## config.mk

```make
export PLATFORM = ihp-sg13g2
export DESIGN_NAME = fifo_serial_tx
export DESIGN_NICKNAME = d
export VERILOG_FILES = /design/src/rtl/fifo_tx_pkg.sv /design/src/rtl/baud_tick.sv /design/src/rtl/fifo_serial_tx.sv
export SDC_FILE = /design/constraint.sdc
export NUM_CORES = 1
export LEC_CHECK = 0
export ABC_AREA = 1
export CAP_MARGIN = 10
export CELL_PAD_IN_SITES_DETAIL_PLACEMENT = 1
export CELL_PAD_IN_SITES_GLOBAL_PLACEMENT = 1
export CORE_AREA = 18 18 81 84
export DETAILED_ROUTE_END_ITERATION = 12
export DIE_AREA = 0 0 99 102
export DONT_BUFFER_PORTS = 1
export PLACE_DENSITY = 0.69
export SLEW_MARGIN = 10
export SYNTH_ARGS = -nofsm -noshare
export SYNTH_HDL_FRONTEND = slang
export SYNTH_SLANG_ARGS = --single-unit
```

## constraint.sdc

```tcl
create_clock -name clk -period 1.1 [get_ports clk]
set_clock_uncertainty 0.2 [all_clocks]
set_input_delay 0.055 -clock clk [delete_from_list [all_inputs] [get_ports clk]]
set_output_delay 0.055 -clock clk [all_outputs]
set_load 0.02 [all_outputs]
```

## src/rtl/fifo_tx_pkg.sv

```systemverilog
// rtl/fifo_tx_pkg.sv - shared state encoding and defaults for the FIFO serial transmitter
package fifo_tx_pkg;

  localparam int DEF_DATA_W = 4;
  localparam int DEF_BAUD_DIV = 4;
  localparam logic IDLE_LEVEL = 1'b1;

  typedef enum logic [2:0] {
    IDLE,
    FETCH,
    LOAD,
    START,
    DATA,
    PARITY,
    STOP
  } tx_state_t;

endpackage

```

## src/rtl/baud_tick.sv

```systemverilog
// rtl/baud_tick.sv - bit-period down-counter; tick marks the last clk of each bit
module baud_tick #(
  parameter int BAUD_DIV = 4
) (
  input  logic clk,
  input  logic rst,
  input  logic clear,
  output logic tick
);

  localparam int CW = (BAUD_DIV > 1) ? $clog2(BAUD_DIV) : 1;
  localparam logic [CW-1:0] TOP = CW'(BAUD_DIV - 1);

  logic [CW-1:0] cnt;

  // Held at TOP while cleared so the first bit of a frame gets a full period.
  always_ff @(posedge clk or posedge rst) begin
    if (rst) begin
      cnt <= '0;
    end else if (clear || cnt == '0) begin
      cnt <= TOP;
    end else begin
      cnt <= cnt - 1'b1;
    end
  end

  assign tick = !clear && (cnt == '0);

endmodule

```

## src/rtl/fifo_serial_tx.sv

```systemverilog
// rtl/fifo_serial_tx.sv - pops words from the FIFO and sends them as async serial frames
module fifo_serial_tx
  import fifo_tx_pkg::*;
#(
  parameter int DATA_W    = DEF_DATA_W,
  parameter int BAUD_DIV  = DEF_BAUD_DIV,
  parameter bit PARITY_EN = 1'b1
) (
  input  logic              clk,
  input  logic              rst,
  input  logic              enable,
  input  logic              fifo_empty,
  input  logic [DATA_W-1:0] fifo_data,
  output logic              fifo_rd_en,
  output logic              tx,
  output logic              busy,
  output logic              frame_done
);

  localparam int BW = $clog2(DATA_W + 1);
  localparam logic [BW-1:0] LAST_BIT = BW'(DATA_W - 1);

  tx_state_t         state;
  tx_state_t         next_state;
  logic [DATA_W-1:0] shreg;
  logic              parity;
  logic [BW-1:0]     bit_cnt;
  logic              baud_clear;
  logic              tick;

  baud_tick #(
    .BAUD_DIV(BAUD_DIV)
  ) u_baud_tick (
    .clk  (clk),
    .rst  (rst),
    .clear(baud_clear),
    .tick (tick)
  );

  always_ff @(posedge clk or posedge rst) begin
    if (rst) begin
      state <= IDLE;
    end else begin
      state <= next_state;
    end
  end

  // All outputs decode from state and registers only, never directly from inputs.
  always_comb begin
    next_state = state;
    tx         = IDLE_LEVEL;
    fifo_rd_en = 1'b0;
    busy       = 1'b1;
    frame_done = 1'b0;
    baud_clear = 1'b0;
    case (state)
      IDLE: begin
        busy       = 1'b0;
        baud_clear = 1'b1;
        if (enable && !fifo_empty) next_state = FETCH;
      end
      FETCH: begin
        fifo_rd_en = 1'b1;
        baud_clear = 1'b1;
        next_state = LOAD;
      end
      LOAD: begin
        baud_clear = 1'b1;
        next_state = START;
      end
      START: begin
        tx = 1'b0;
        if (tick) next_state = DATA;
      end
      DATA: begin
        tx = shreg[0];
        if (tick && bit_cnt == LAST_BIT) next_state = PARITY_EN ? PARITY : STOP;
      end
      PARITY: begin
        tx = parity;
        if (tick) next_state = STOP;
      end
      STOP: begin
        if (tick) begin
          frame_done = 1'b1;
          next_state = IDLE;
        end
      end
      default: begin
        busy       = 1'b0;
        baud_clear = 1'b1;
        next_state = IDLE;
      end
    endcase
  end

  always_ff @(posedge clk or posedge rst) begin
    if (rst) begin
      shreg   <= '0;
      parity  <= 1'b0;
      bit_cnt <= '0;
    end else begin
      case (state)
        LOAD: begin
          shreg  <= fifo_data;
          parity <= ^fifo_data;
        end
        START: bit_cnt <= '0;
        DATA: begin
          if (tick) begin
            shreg   <= shreg >> 1;
            bit_cnt <= bit_cnt + 1'b1;
          end
        end
        default: ;
      endcase
    end
  end

endmodule

```

==> results.txt, run 1 <==
The synthesized design spends more area on one cell type than any other, namely sg13g2_dfrbpq_1. The number of endpoints with negative hold slack in the final report was 0. Global routing finished with a remaining overflow of 0.

The number of antenna violations at the first check in global routing is 0. The top cell type by area accounts for 48.3% of the synthesized area. The clock period minus final worst setup slack is 1.27 ns, and the gate count of the mapped netlist is 91.

In this design, the stage delay of the slowest critical-path cell is 0.22 ns. Data arrives at the worst endpoint at 1.01 ns. 0 antenna diodes ended up in the layout. The half-perimeter wire length of the detailed placement result came out at 2050 um. The run gives 0.18 ns as the clock latency reported for the late side of the worst-skew pair. Last element of the critical path: busy. For this run, the leading register cell type out of synthesis is sg13g2_dfrbpq_1.

The worst hold path belongs to the class input pin to flip-flop. For this run, the share of the core covered by cells in the final layout is 46.1%. For this design the ratio of total power to cell area is 1150 nW/um^2. Routability-driven placement finished with a final weighted congestion of 0.492.

Summed over all cells, the static leakage comes to 131 nW. The run gives 1 as the number of H-tree branching levels. From synthesis to final layout, the design area changed by 40.4%. For this run, the register share of the synthesized area comes to 48.3%. The end of the worst register-to-register path is state[0]. The horizontal die dimension was 99 um. The cell area reported after detailed placement was 1520 um^2; the top fanout value on the critical path was 4. Data on the critical path is required at its endpoint by 0.84 ns. Violation count after the first detailed-routing iteration: 31. Counting distinct cell types in the post-synthesis netlist gives 18.

After detailed routing, the number of remaining DRC violations is 0. The initial utilization of the core area, before any placement, comes to 32.9%. The logs give 0 for the remaining antenna violation count and 4980 um for the wire length of the first global-routing pass.

The logs give 89.7% for the headroom to the max-slew limit and 789 MHz for the maximum operating frequency. Core box area: 4010 um^2. The tools report the cell chosen for the clock root as sg13g2_buf_2. By area the synthesized netlist is led by sg13g2_dfrbpq_1 (48%), sg13g2_nand2_1 (9.4%), sg13g2_nand3_1 (6.2%). Traced cell by cell, the critical path runs through buf_2 > inv_2 > nand3_1 > buf_2 > nand3_1 > nor2_1 > nand2_2 > buf_8. Setup repair after global routing could not meet its margin everywhere.

After clock tree synthesis, the clock-pin slew on the worst setup and hold paths is 0.08 ns. At the pin with the least slew margin, the transition time is 0.257 ns. Measured in cells, the most critical reg-to-reg path has a length of 9.

For the max-slew violation count, the log shows 0. The slowest stage of the critical path belongs to the cell sg13g2_dfrbpq_2. The critical path starts at state[1]. After synthesis the netlist holds a flip-flop and latch count of 13. Fill cells in the final layout number 294. For the number of cell rows, the log shows 17. In the routed layout, each cell is associated on average with a via count of 5.39. The total non-filler cell area in the finished layout was 1850 um^2; the clock sink count was 13. In the final layout, the share of cells above drive strength 1 is 28.9%. Global routing consumed, over all layers together, 4.51% of the routing resources. Setup violations remaining at the end of the flow were counted as 15. The area of the mapped netlist is 1320 um^2.

The launch instance of the worst register-to-register path was state[2]. The die is 102 um tall. The number of max-fanout violations in the final report is 0, and the tap cell instance count is 0. Setup slack on the worst reg-to-reg path comes out at -0.15 ns. Dividing the detail-routed wire length by the instance count gives 21.5 um.

By instance count, the leading cell after synthesis is sg13g2_nand2_1. For this run, the post-layout net count is 151. 12 I/O pins were placed. The synthesis warning total was 1. Startpoint type of the worst setup path: a flip-flop.

Final hold analysis gives a worst-case slack of 0.0180 ns. In this run, CTS created clock tree buffers numbering 3. TritonCTS built the clock tree. The routed design has 3060 um of wire. Averaged over all synthesized cells, the footprint is 14.5 um^2. For the total nets after synthesis, the log shows 99.

The flow ran to the end, but the final reports show violations. VDD sags by at most 7.63 mV. The worst setup path is of the flip-flop to output pin kind.

In this run the tool buffered the top-level ports with 0 buffer cells. The sum of negative setup slack is -1.48 ns, and the worst setup slack after placement is -0.101 ns. The tool flagged a number of max-cap violations equal to 0. The tools report the capturing element type of the critical path as an output pin. The checks that failed: negative setup slack. Of the available clock period, the critical path in the final layout requires 115%.

The maximum count of clock buffers along a single path is 2, and the length of the first detailed-routing pass in iterations is 3. The die covers 10100 um^2. After synthesis, the most frequently instantiated cells are sg13g2_nand2_1 (17), sg13g2_dfrbpq_1 (13), sg13g2_nor2_1 (10).

Entering global routing, the biggest net connects 9 pins. The routed layout has 765 vias. The logs give 791 for the via count of the first global-routing pass and -0.167 ns for the worst setup slack after layout.
[metal layers]
layer	up-vias	global-route usage, %	routed length, um	part of all wire (%)
Metal1	407	-	-	-
Metal4	0	0	13	0.43
Metal3	4	6.32	1110	36
Metal5	-	0	0	0
Metal2	354	12.3	1930	63
[worst max-delay path: cells and delay by family (launching register included)]
kind	cells	cell delay, ns
flip-flops	1	0.22
buffers and inverters	4	0.29
AND/OR/NAND/NOR	4	0.33
[state kept, by name, indices dropped and copies added (netlist names)]
| name | count |
|---|---|
| shreg | 4 |
| bit_cnt | 3 |
| state | 3 |
| u_baud_tick.cnt | 2 |
| parity | 1 |
[stage by stage]
stage,instances,power (mW)
5_1_grt,142,2.28
3_5_place_dp,118,1.72
6_report,142,2.12
2_1_floorplan,91,1.41
3_3_place_gp,118,1.70
4_1_cts,140,2.02
[cells by family (layout without fill, tap and decap cells)]
family | after synthesis | count (layout) | synth area share (%)
compound gates | 16 | 16 | 11.0
xor+xnor | 3 | 3 | 3.31
buf+inv | 11 | 62 | 6.89
flops | 13 | 13 | 48.3
simple gates | 48 | 48 | 30.4
[timing repair]
item / in CTS / in global routing
hold buffers: 6 / 0
pin swaps: 9 / 10
gates resized for setup: 20 / 9
setup endpoints to repair: 15 / 17
setup buffers: 13 / 4
hold endpoints to repair: 13 / 0
[placed cells by master (no fill, tap or decap), drive strengths merged]
master / synthesis / final
xor2: 2 / 2
nor3: 2 / 2
dlygate4sd3: 0 / 6
nor2b: 1 / 1
a21oi: 7 / 7
nand4: 1 / 1
nand2b: 5 / 5
nand2: 20 / 20
xnor2: 1 / 1
dfrbpq: 13 / 13
inv: 10 / 11
buf: 1 / 45
nor2: 10 / 10
o21ai: 9 / 9
nand3: 9 / 9
[cell type report]
class	count	area [um^2]	area share, %
clock buffers	3	27.2	1.47
clock inverters	1	5.44	0.294
inverters	10	74.4	4.02
repair buffers	48	450	24.3
multi-input cells	67	650	35.1
flip-flops and latches	13	642	34.7
[report_power, final]
part	internal [mW]	switching (mW)
registers	0.887	0.0755
clock network	0.0577	0.0976
logic	0.476	0.526
[worst min-delay path by stage]
stage / start / end / slack (ns) / cells after the start
2_1_floorplan: fifo_data[3] / shreg[3] / -0.05 / 2
6_report: fifo_empty / state[1] / 0.02 / 5
3_3_place_gp: fifo_data[3] / shreg[3] / -0.04 / 2
4_1_cts: fifo_empty / state[1] / 0.007 / 5
5_1_grt: fifo_empty / state[1] / 0.02 / 5
3_5_place_dp: fifo_data[3] / shreg[3] / -0.03 / 2
Power figures use the tool's default switching activity.
==> inputs of run 2 (changes only) <==
--- a/config.mk
+++ b/config.mk
@@ -13,7 +13,8 @@
 export DETAILED_ROUTE_END_ITERATION = 12
 export DIE_AREA = 0 0 99 102
 export DONT_BUFFER_PORTS = 1
-export PLACE_DENSITY = 0.69
+export GPL_TIMING_DRIVEN = 0
+export PLACE_DENSITY = 0.67
 export SLEW_MARGIN = 10
 export SYNTH_ARGS = -nofsm -noshare
 export SYNTH_HDL_FRONTEND = slang
==> constraint.sdc (replaced) <==
create_clock -name clk -period 1.35 [get_ports clk]
set_clock_uncertainty 0.2 [all_clocks]
set_input_delay 0.0675 -clock clk [delete_from_list [all_inputs] [get_ports clk]]
set_output_delay 0.0675 -clock clk [all_outputs]
set_load 0.02 [all_outputs]
==> results.txt, run 2 (same netlist as run 1, synthesis figures left out) <==
The tools report the fraction of power consumed by combinational cells as 38.2% (-9.1 points). The logs give 295 (+0.34%) for the count of fill cells added during filler insertion and 0 (unchanged) for the DRC violation count after routing. The power per cell area is 935 nW/um^2 (-18%). The via count of the first global-routing pass is 659 (-17%). The tools report the sequential group share of total power as 53.4% (+8.0 points).

The cell that appears most often on the critical path is sg13g2_nand2_2. Top fanout value on the critical path: 4 (unchanged). Final count of negative-setup-slack endpoints: 0 (-15).

For the length of the first detailed-routing pass in iterations, the log shows 4 (+1). For this design, the slowest cell found on the critical path is sg13g2_dfrbpq_2. The worst register-to-register path begins at state[2]. The worst setup path is captured at a flip-flop. The total leakage power was 149 nW (+14%); the routed via count divided by cell count was 5.63 (+4.5%). The slew at the pin closest to its max-slew limit came out at 0.274 ns (+0.0171 ns).

The number of max-fanout violations in the final report is 0 (unchanged). Core box area: 4010 um^2 (unchanged). The number of antenna violations at the first check in global routing came out at 0 (unchanged). The number of endpoints with negative hold slack in the final report came out at 0 (unchanged).

The tools report the clock share of power as 8.4% (+1.1 points). The final cell count without fillers was 113 (-20%); the routed wirelength normalized by instance count was 22.6 um (+5.1%). For the total of max-cap violations, the log shows 0 (unchanged). The setup path with the least slack is of type flip-flop to flip-flop. The worst setup slack after layout was 0.0737 ns (+0.241 ns).

The worst setup slack after placement was -0.150 ns (-0.0486 ns); the number of vias in the routed layout was 636 (-17%). The smallest clock period supported by the final layout is computed as 1.28 ns. The run gives 611 um^2 (-5.9%) as the footprint of the multi-input gates.

The total internal power came out at 996 uW (-30%). The run finished with clean final reports. Counting flops per register, the top entry is shreg. The global router's overall resource usage was 3.58% (-0.93 points). The tools report the cell chosen for the clock root as sg13g2_buf_2. The horizontal die dimension is 99 um (unchanged). Class of the worst hold path: input pin to asynchronous set/reset pin. For the sum of negative setup slack, the log shows 0 ns (+1.48 ns). Area growth from synthesis to final layout: 20.2%.

For the endpoint arrival time on the critical path, the log shows 1.13 ns (+0.12 ns). The area enclosed by the die boundary came out at 10100 um^2 (unchanged). The remaining antenna violation count is 0 (unchanged).

Setup repair after global routing could not meet its margin everywhere. The peak supply drop was 5.82 mV (-24%); the total clock buffers created by CTS was 3 (unchanged). TritonCTS built the clock tree. The run gives 1.21 ns (+0.37 ns) as the required time of the worst setup path. The flip-flop count of the largest register, all copies and words added came out at 4 (unchanged). Walking the worst path, the cells encountered are inv_4 > nor3_2 > buf_8 > buf_16 > inv_4 > o21ai_1 > nand2_2 > nand2_2 > nand2_2 > nand2_1. The half-perimeter wire length of the detailed placement result was 1800 um (-12%); the clock transition at the registers of the reported paths was 0.07 ns (about the same). Dividing the final minimum period by the clock period gives 94.5%. The logs give 94 (-20%) for the total instance count after detailed placement and 13 (unchanged) for the clock sink count. The number of H-tree branching levels came out at 1 (unchanged).

The number of input and output port buffers inserted works out to 0 (unchanged). The violation count after the first detailed-routing iteration is 25 (-19%), and the final weighted congestion in routability-driven placement is 0.471 (-4.3%). The tools report the net load switching power as 485 uW (-31%). In the layout the commonest cells are sg13g2_nand2_1 (13), sg13g2_buf_1 (12), sg13g2_nor2_1 (10), sg13g2_dfrbpq_1 (10). The tap cell instance count is 0 (unchanged), and the count of boundary I/O pins is 12 (unchanged).

The largest registers in the layout are shreg x4, bit_cnt x3, state x3. The maximum number of pins on one net before global-route repair was 9 (unchanged); the headroom to the max-slew limit was 89.1% (-0.68 points). The biggest cell delay along the critical path is 0.22 ns (about the same), and the height of the die is 102 um (unchanged).

The max-slew violation count came out at 0 (unchanged). The tools report the final global-route overflow total as 0 (unchanged). Timing would allow up to 784 MHz. The most frequent standard cell in the layout excluding fill and tap cells is sg13g2_nand2_1. The run gives 3990 um (-20%) as the wire length of the first global-routing pass.

Share of post-route cells with drive strength above 1: 18.6% (-10 points). Startpoint type of the worst setup path: a flip-flop. The initial core utilization was 32.9% (unchanged); the maximum count of clock buffers along a single path was 2 (unchanged). The run gives 0.17 ns (about the same) as the clock latency reported for the late side of the worst-skew pair. The number of cell rows was 17 (unchanged). The number of antenna cells inserted is 0 (unchanged). The run gives 642 um^2 (unchanged) as the total area of sequential cells. The startpoint of the most critical setup path is state[2]. The total number of nets in the final design is 122 (-19%), and the aggregate routed wire length is 2560 um (-16%). For the total power of the final layout, the log shows 1.48 mW (-30%).

The post-route core utilization came out at 39.5% (-6.6 points). The switching power share of the total is 32.7% (-0.21 points).
run 2: worst max-delay path: cells and delay by family, from the launching register on:
family	cells	cell delay [ns]
and+or+nand+nor	5	0.38
AOI/OAI and AO/OA	1	0.12
buffers and inverters	4	0.23
DFF	1	0.22
run 2: final cells by class:
| type | count | area share (%) |
|---|---|---|
| repair buffers | 18 | 13.1 |
| flip-flops and latches | 13 | 40.5 |
| plain buffers | 1 | 1.49 |
| clock buffers | 3 | 1.72 |
| clock inverters | 1 | 0.344 |
| inverters | 10 | 4.24 |
| multi-input cells | 67 | 38.6 |
run 2: stage by stage:
stage               hold slack [ns]  area [um^2]
floorplan                   -0.0331         1320
global placement            -0.0254         1320
detailed placement          -0.0215         1340
CTS                         0.00913         1470
global route                 0.0162         1580
finish                       0.0159         1580
run 2: worst paths after layout:
check	end	slack [ns]	cells past startpoint
worst min register to register	u_baud_tick.cnt[0]	0.10	1
min in group clk	state[0]	0.03	5
worst min-delay path	state[2]	0.02	2
max in group asynchronous	shreg[3]	0.82	2
worst max-delay path	state[1]	0.07	10
worst max register to register	state[1]	0.07	10
run 2: power groups by stage:
stage	combinational, mW	clock [mW]	sequential (mW)
after CTS	0.478	0.130	0.794
after floorplan	0.360	0	0.783
after global routing	0.646	0.148	0.801
after detailed placement	0.442	0	0.804
final	0.566	0.125	0.790
after global placement	0.430	0	0.798
run 2: repair_timing:
action | 4_1_cts | 5_1_grt
hold buffers | 4 | 0
gates cloned | 0 | 0
setup buffers | 3 | 8
resized for setup | 5 | 8
pin swaps | 2 | 5
endpoints found under the hold margin | 5 | 0
setup endpoints to repair | 11 | 10
run 2: per-layer routing:
metal,vias to the layer above,wire length (um),global-route usage (%)
Metal5,-,0,0
Metal4,0,33,0
Metal3,6,1040,5.57
Metal2,279,1480,9.07
Metal1,351,-,-
==> inputs of run 3 (changes only) <==
--- a/config.mk
+++ b/config.mk
@@ -14,7 +14,7 @@
 export DIE_AREA = 0 0 99 102
 export DONT_BUFFER_PORTS = 1
 export GPL_TIMING_DRIVEN = 0
-export PLACE_DENSITY = 0.67
+export PLACE_DENSITY_LB_ADDON = 0.1
 export SLEW_MARGIN = 10
 export SYNTH_ARGS = -nofsm -noshare
 export SYNTH_HDL_FRONTEND = slang
==> results.txt, run 3 (same netlist as run 1, synthesis figures left out) <==
The number of cell rows was 17 (unchanged); the share of post-route cells with drive strength above 1 was 18.3% (-0.32 points). Launch instance of the worst register-to-register path: state[2]. The total number of nets in the final design was 124 (+1.6%). The run gives 642 um^2 (unchanged) as the total area of sequential cells. The remaining antenna violation count is 0 (unchanged), and the count of fill cells added during filler insertion is 306 (+3.7%). Via count of the first global-routing pass: 685 (+3.9%). The count of cells along the worst register-to-register path is 10 (unchanged), and the DRC violation count after routing is 0 (unchanged). The final count of negative-setup-slack endpoints is 0 (unchanged). Post-route core utilization: 40.1% (+0.63 points).

The run gives 47 (+88%) as the violation count after the first detailed-routing iteration. The category of the most critical setup path was flip-flop to flip-flop. The max-slew violation count was 0 (unchanged).

For the final cell count without fillers, the log shows 115 (+1.8%). The logs give 2 (-2) for the length of the first detailed-routing pass in iterations and 1.49 mW (+0.90%) for the total power of the final layout. The routed wirelength normalized by instance count was 21.9 um (-3.1%). The clock latency reported for the late side of the worst-skew pair is 0.17 ns (about the same), and the maximum count of clock buffers along a single path is 2 (unchanged). The run gives 3 (unchanged) as the total clock buffers created by CTS.

The startpoint identified for the worst hold timing path is enable. The horizontal die dimension works out to 99 um (unchanged). Leaving out fill and tap cells, the most frequent cells in the layout are sg13g2_nand2_1 (15), sg13g2_buf_1 (13), sg13g2_dfrbpq_1 (10). The height of the die was 102 um (unchanged).

Clock period minus final worst setup slack: 1.29 ns (+0.00992 ns). The required time of the worst setup path was 1.21 ns (about the same). The flow ran to the end, and the final reports show no timing, DRC or antenna violations.

The area growth from synthesis to final layout is 22.2%. The total leakage power came out at 146 nW (-1.7%). The number of antenna cells inserted was 0 (unchanged).

The tools report the headroom to the max-slew limit as 90.0% (+0.95 points). Setup repair after global routing could not meet its margin everywhere. The worst register-to-register path ends at state[0]. The slew at the pin closest to its max-slew limit is 0.250 ns (-0.0237 ns), and the endpoint arrival time on the critical path is 1.15 ns (+0.02 ns). The number of antenna violations at the first check in global routing is 0 (unchanged). TritonCTS built the clock tree. The register-to-register setup slack is 0.06 ns (about the same). The clock sink count came out at 13 (unchanged). The flip-flop count of the largest register, all copies and words added was 4 (unchanged). Largest register by flop count: shreg. Worst min-delay path endpoint: state[1]. Counting instances, the worst hold path has a depth of 5.

The tools report the footprint of the multi-input gates as 608 um^2 (-0.59%). The final period utilization came out at 95.3% (+0.73 points). The clock transition at the registers of the reported paths came out at 0.08 ns (about the same). The tree is rooted in a sg13g2_buf_2.

The aggregate routed wire length was 2520 um (-1.4%); the number of H-tree branching levels was 1 (unchanged). The top fanout value on the critical path was 4 (unchanged). The core box area came out at 4010 um^2 (unchanged). The tools report the area enclosed by the die boundary as 10100 um^2 (unchanged).

The tools report the global router's overall resource usage as 3.65% (+0.073 points). The initial core utilization is 32.9% (unchanged), and the half-perimeter wire length of the detailed placement result is 1820 um (+0.95%). Routed via count divided by cell count: 5.58 (-0.81%).

The tools report the wire length of the first global-routing pass as 4030 um (+1.1%). Count of boundary I/O pins: 12 (unchanged). The logs give 94 (unchanged) for the total instance count after detailed placement and 0 (unchanged) for the tap cell instance count. The tools report the final global-route overflow total as 0 (unchanged). The power per cell area is 929 nW/um^2 (-0.70%). The class of the worst hold path is input pin to flip-flop. The total of max-cap violations is 0 (unchanged).

The number of input and output port buffers inserted was 0 (unchanged). The worst setup path is captured at a flip-flop. The maximum operating frequency was 777 MHz (-0.77%); the peak supply drop was 6.28 mV (+7.9%). The final weighted congestion in routability-driven placement was 0.469 (-0.45%); the number of vias in the routed layout was 642 (+0.94%). The run gives 0 (unchanged) as the number of max-fanout violations in the final report. The startpoint type of the worst setup path was a flip-flop. The number of endpoints with negative hold slack in the final report was 0 (unchanged); the maximum number of pins on one net before global-route repair was 9 (unchanged). The most frequent standard cell in the layout excluding fill and tap cells is sg13g2_nand2_1. The largest registers in the layout are shreg x4, bit_cnt x3, state x3.
## run 3: layout make-up
cell class	instances	share of cell area, %
Clock buffer	3	1.69
Inverter	10	4.62
Buffer	1	1.47
Sequential cell	13	39.9
Timing Repair Buffer	20	14.2
Clock inverter	1	0.338
Multi-Input combinational cell	67	37.8
## run 3: report_power, final
part	switching (mW)	internal, mW
Combinational	0.345	0.243
Clock	0.0787	0.0470
Sequential	0.0573	0.723
Total	0.481	1.01
## run 3: how the worst max path moves through the flow
stage	from	end	cells after the start
floorplan	state[2]	state[1]	9
detailed placement	state[2]	state[0]	10
global placement	state[2]	state[1]	9
finish	state[2]	state[0]	10
CTS	state[2]	state[0]	11
global route	state[2]	state[0]	10
## run 3: critical path, cell delays in order (launching register included)
cell and delay [ns]:
sg13g2_dfrbpq_2 0.22, sg13g2_inv_4 0.03, sg13g2_nor3_2 0.12, sg13g2_buf_8 0.11, sg13g2_buf_16 0.07, sg13g2_inv_8 0.02, sg13g2_o21ai_1 0.14, sg13g2_nand2_2 0.12
sg13g2_nand2_2 0.05, sg13g2_nand2_1 0.05, sg13g2_nand2_1 0.04
## run 3: per-stage QoR
stage	setup WS (ns)	instance area, um^2	hold slack, ns	TNS [ns]
6_report	0.0638	1610	0.00789	0
5_1_grt	-0.0188	1610	0.0148	-0.0407
4_1_cts	0.0227	1520	0.00433	0
3_5_place_dp	-0.160	1340	-0.0153	-0.983
3_3_place_gp	0.0476	1320	-0.0161	0
2_1_floorplan	0.200	1320	-0.0331	0
## run 3: layer usage
layer   track usage [%]  wire length, um  share of wire [%]
Metal5                0                0                  0
Metal4                0                0                  0
Metal3             5.76             1030                 41
Metal2             9.17             1490                 59
## run 3: what timing repair did
action | in CTS | in global routing
endpoints found under the hold margin | 5 | 0
endpoints found under the setup margin | 11 | 7
resized for setup | 7 | 6
setup buffers | 7 | 7
hold buffers | 4 | 0
pin swaps | 3 | 6
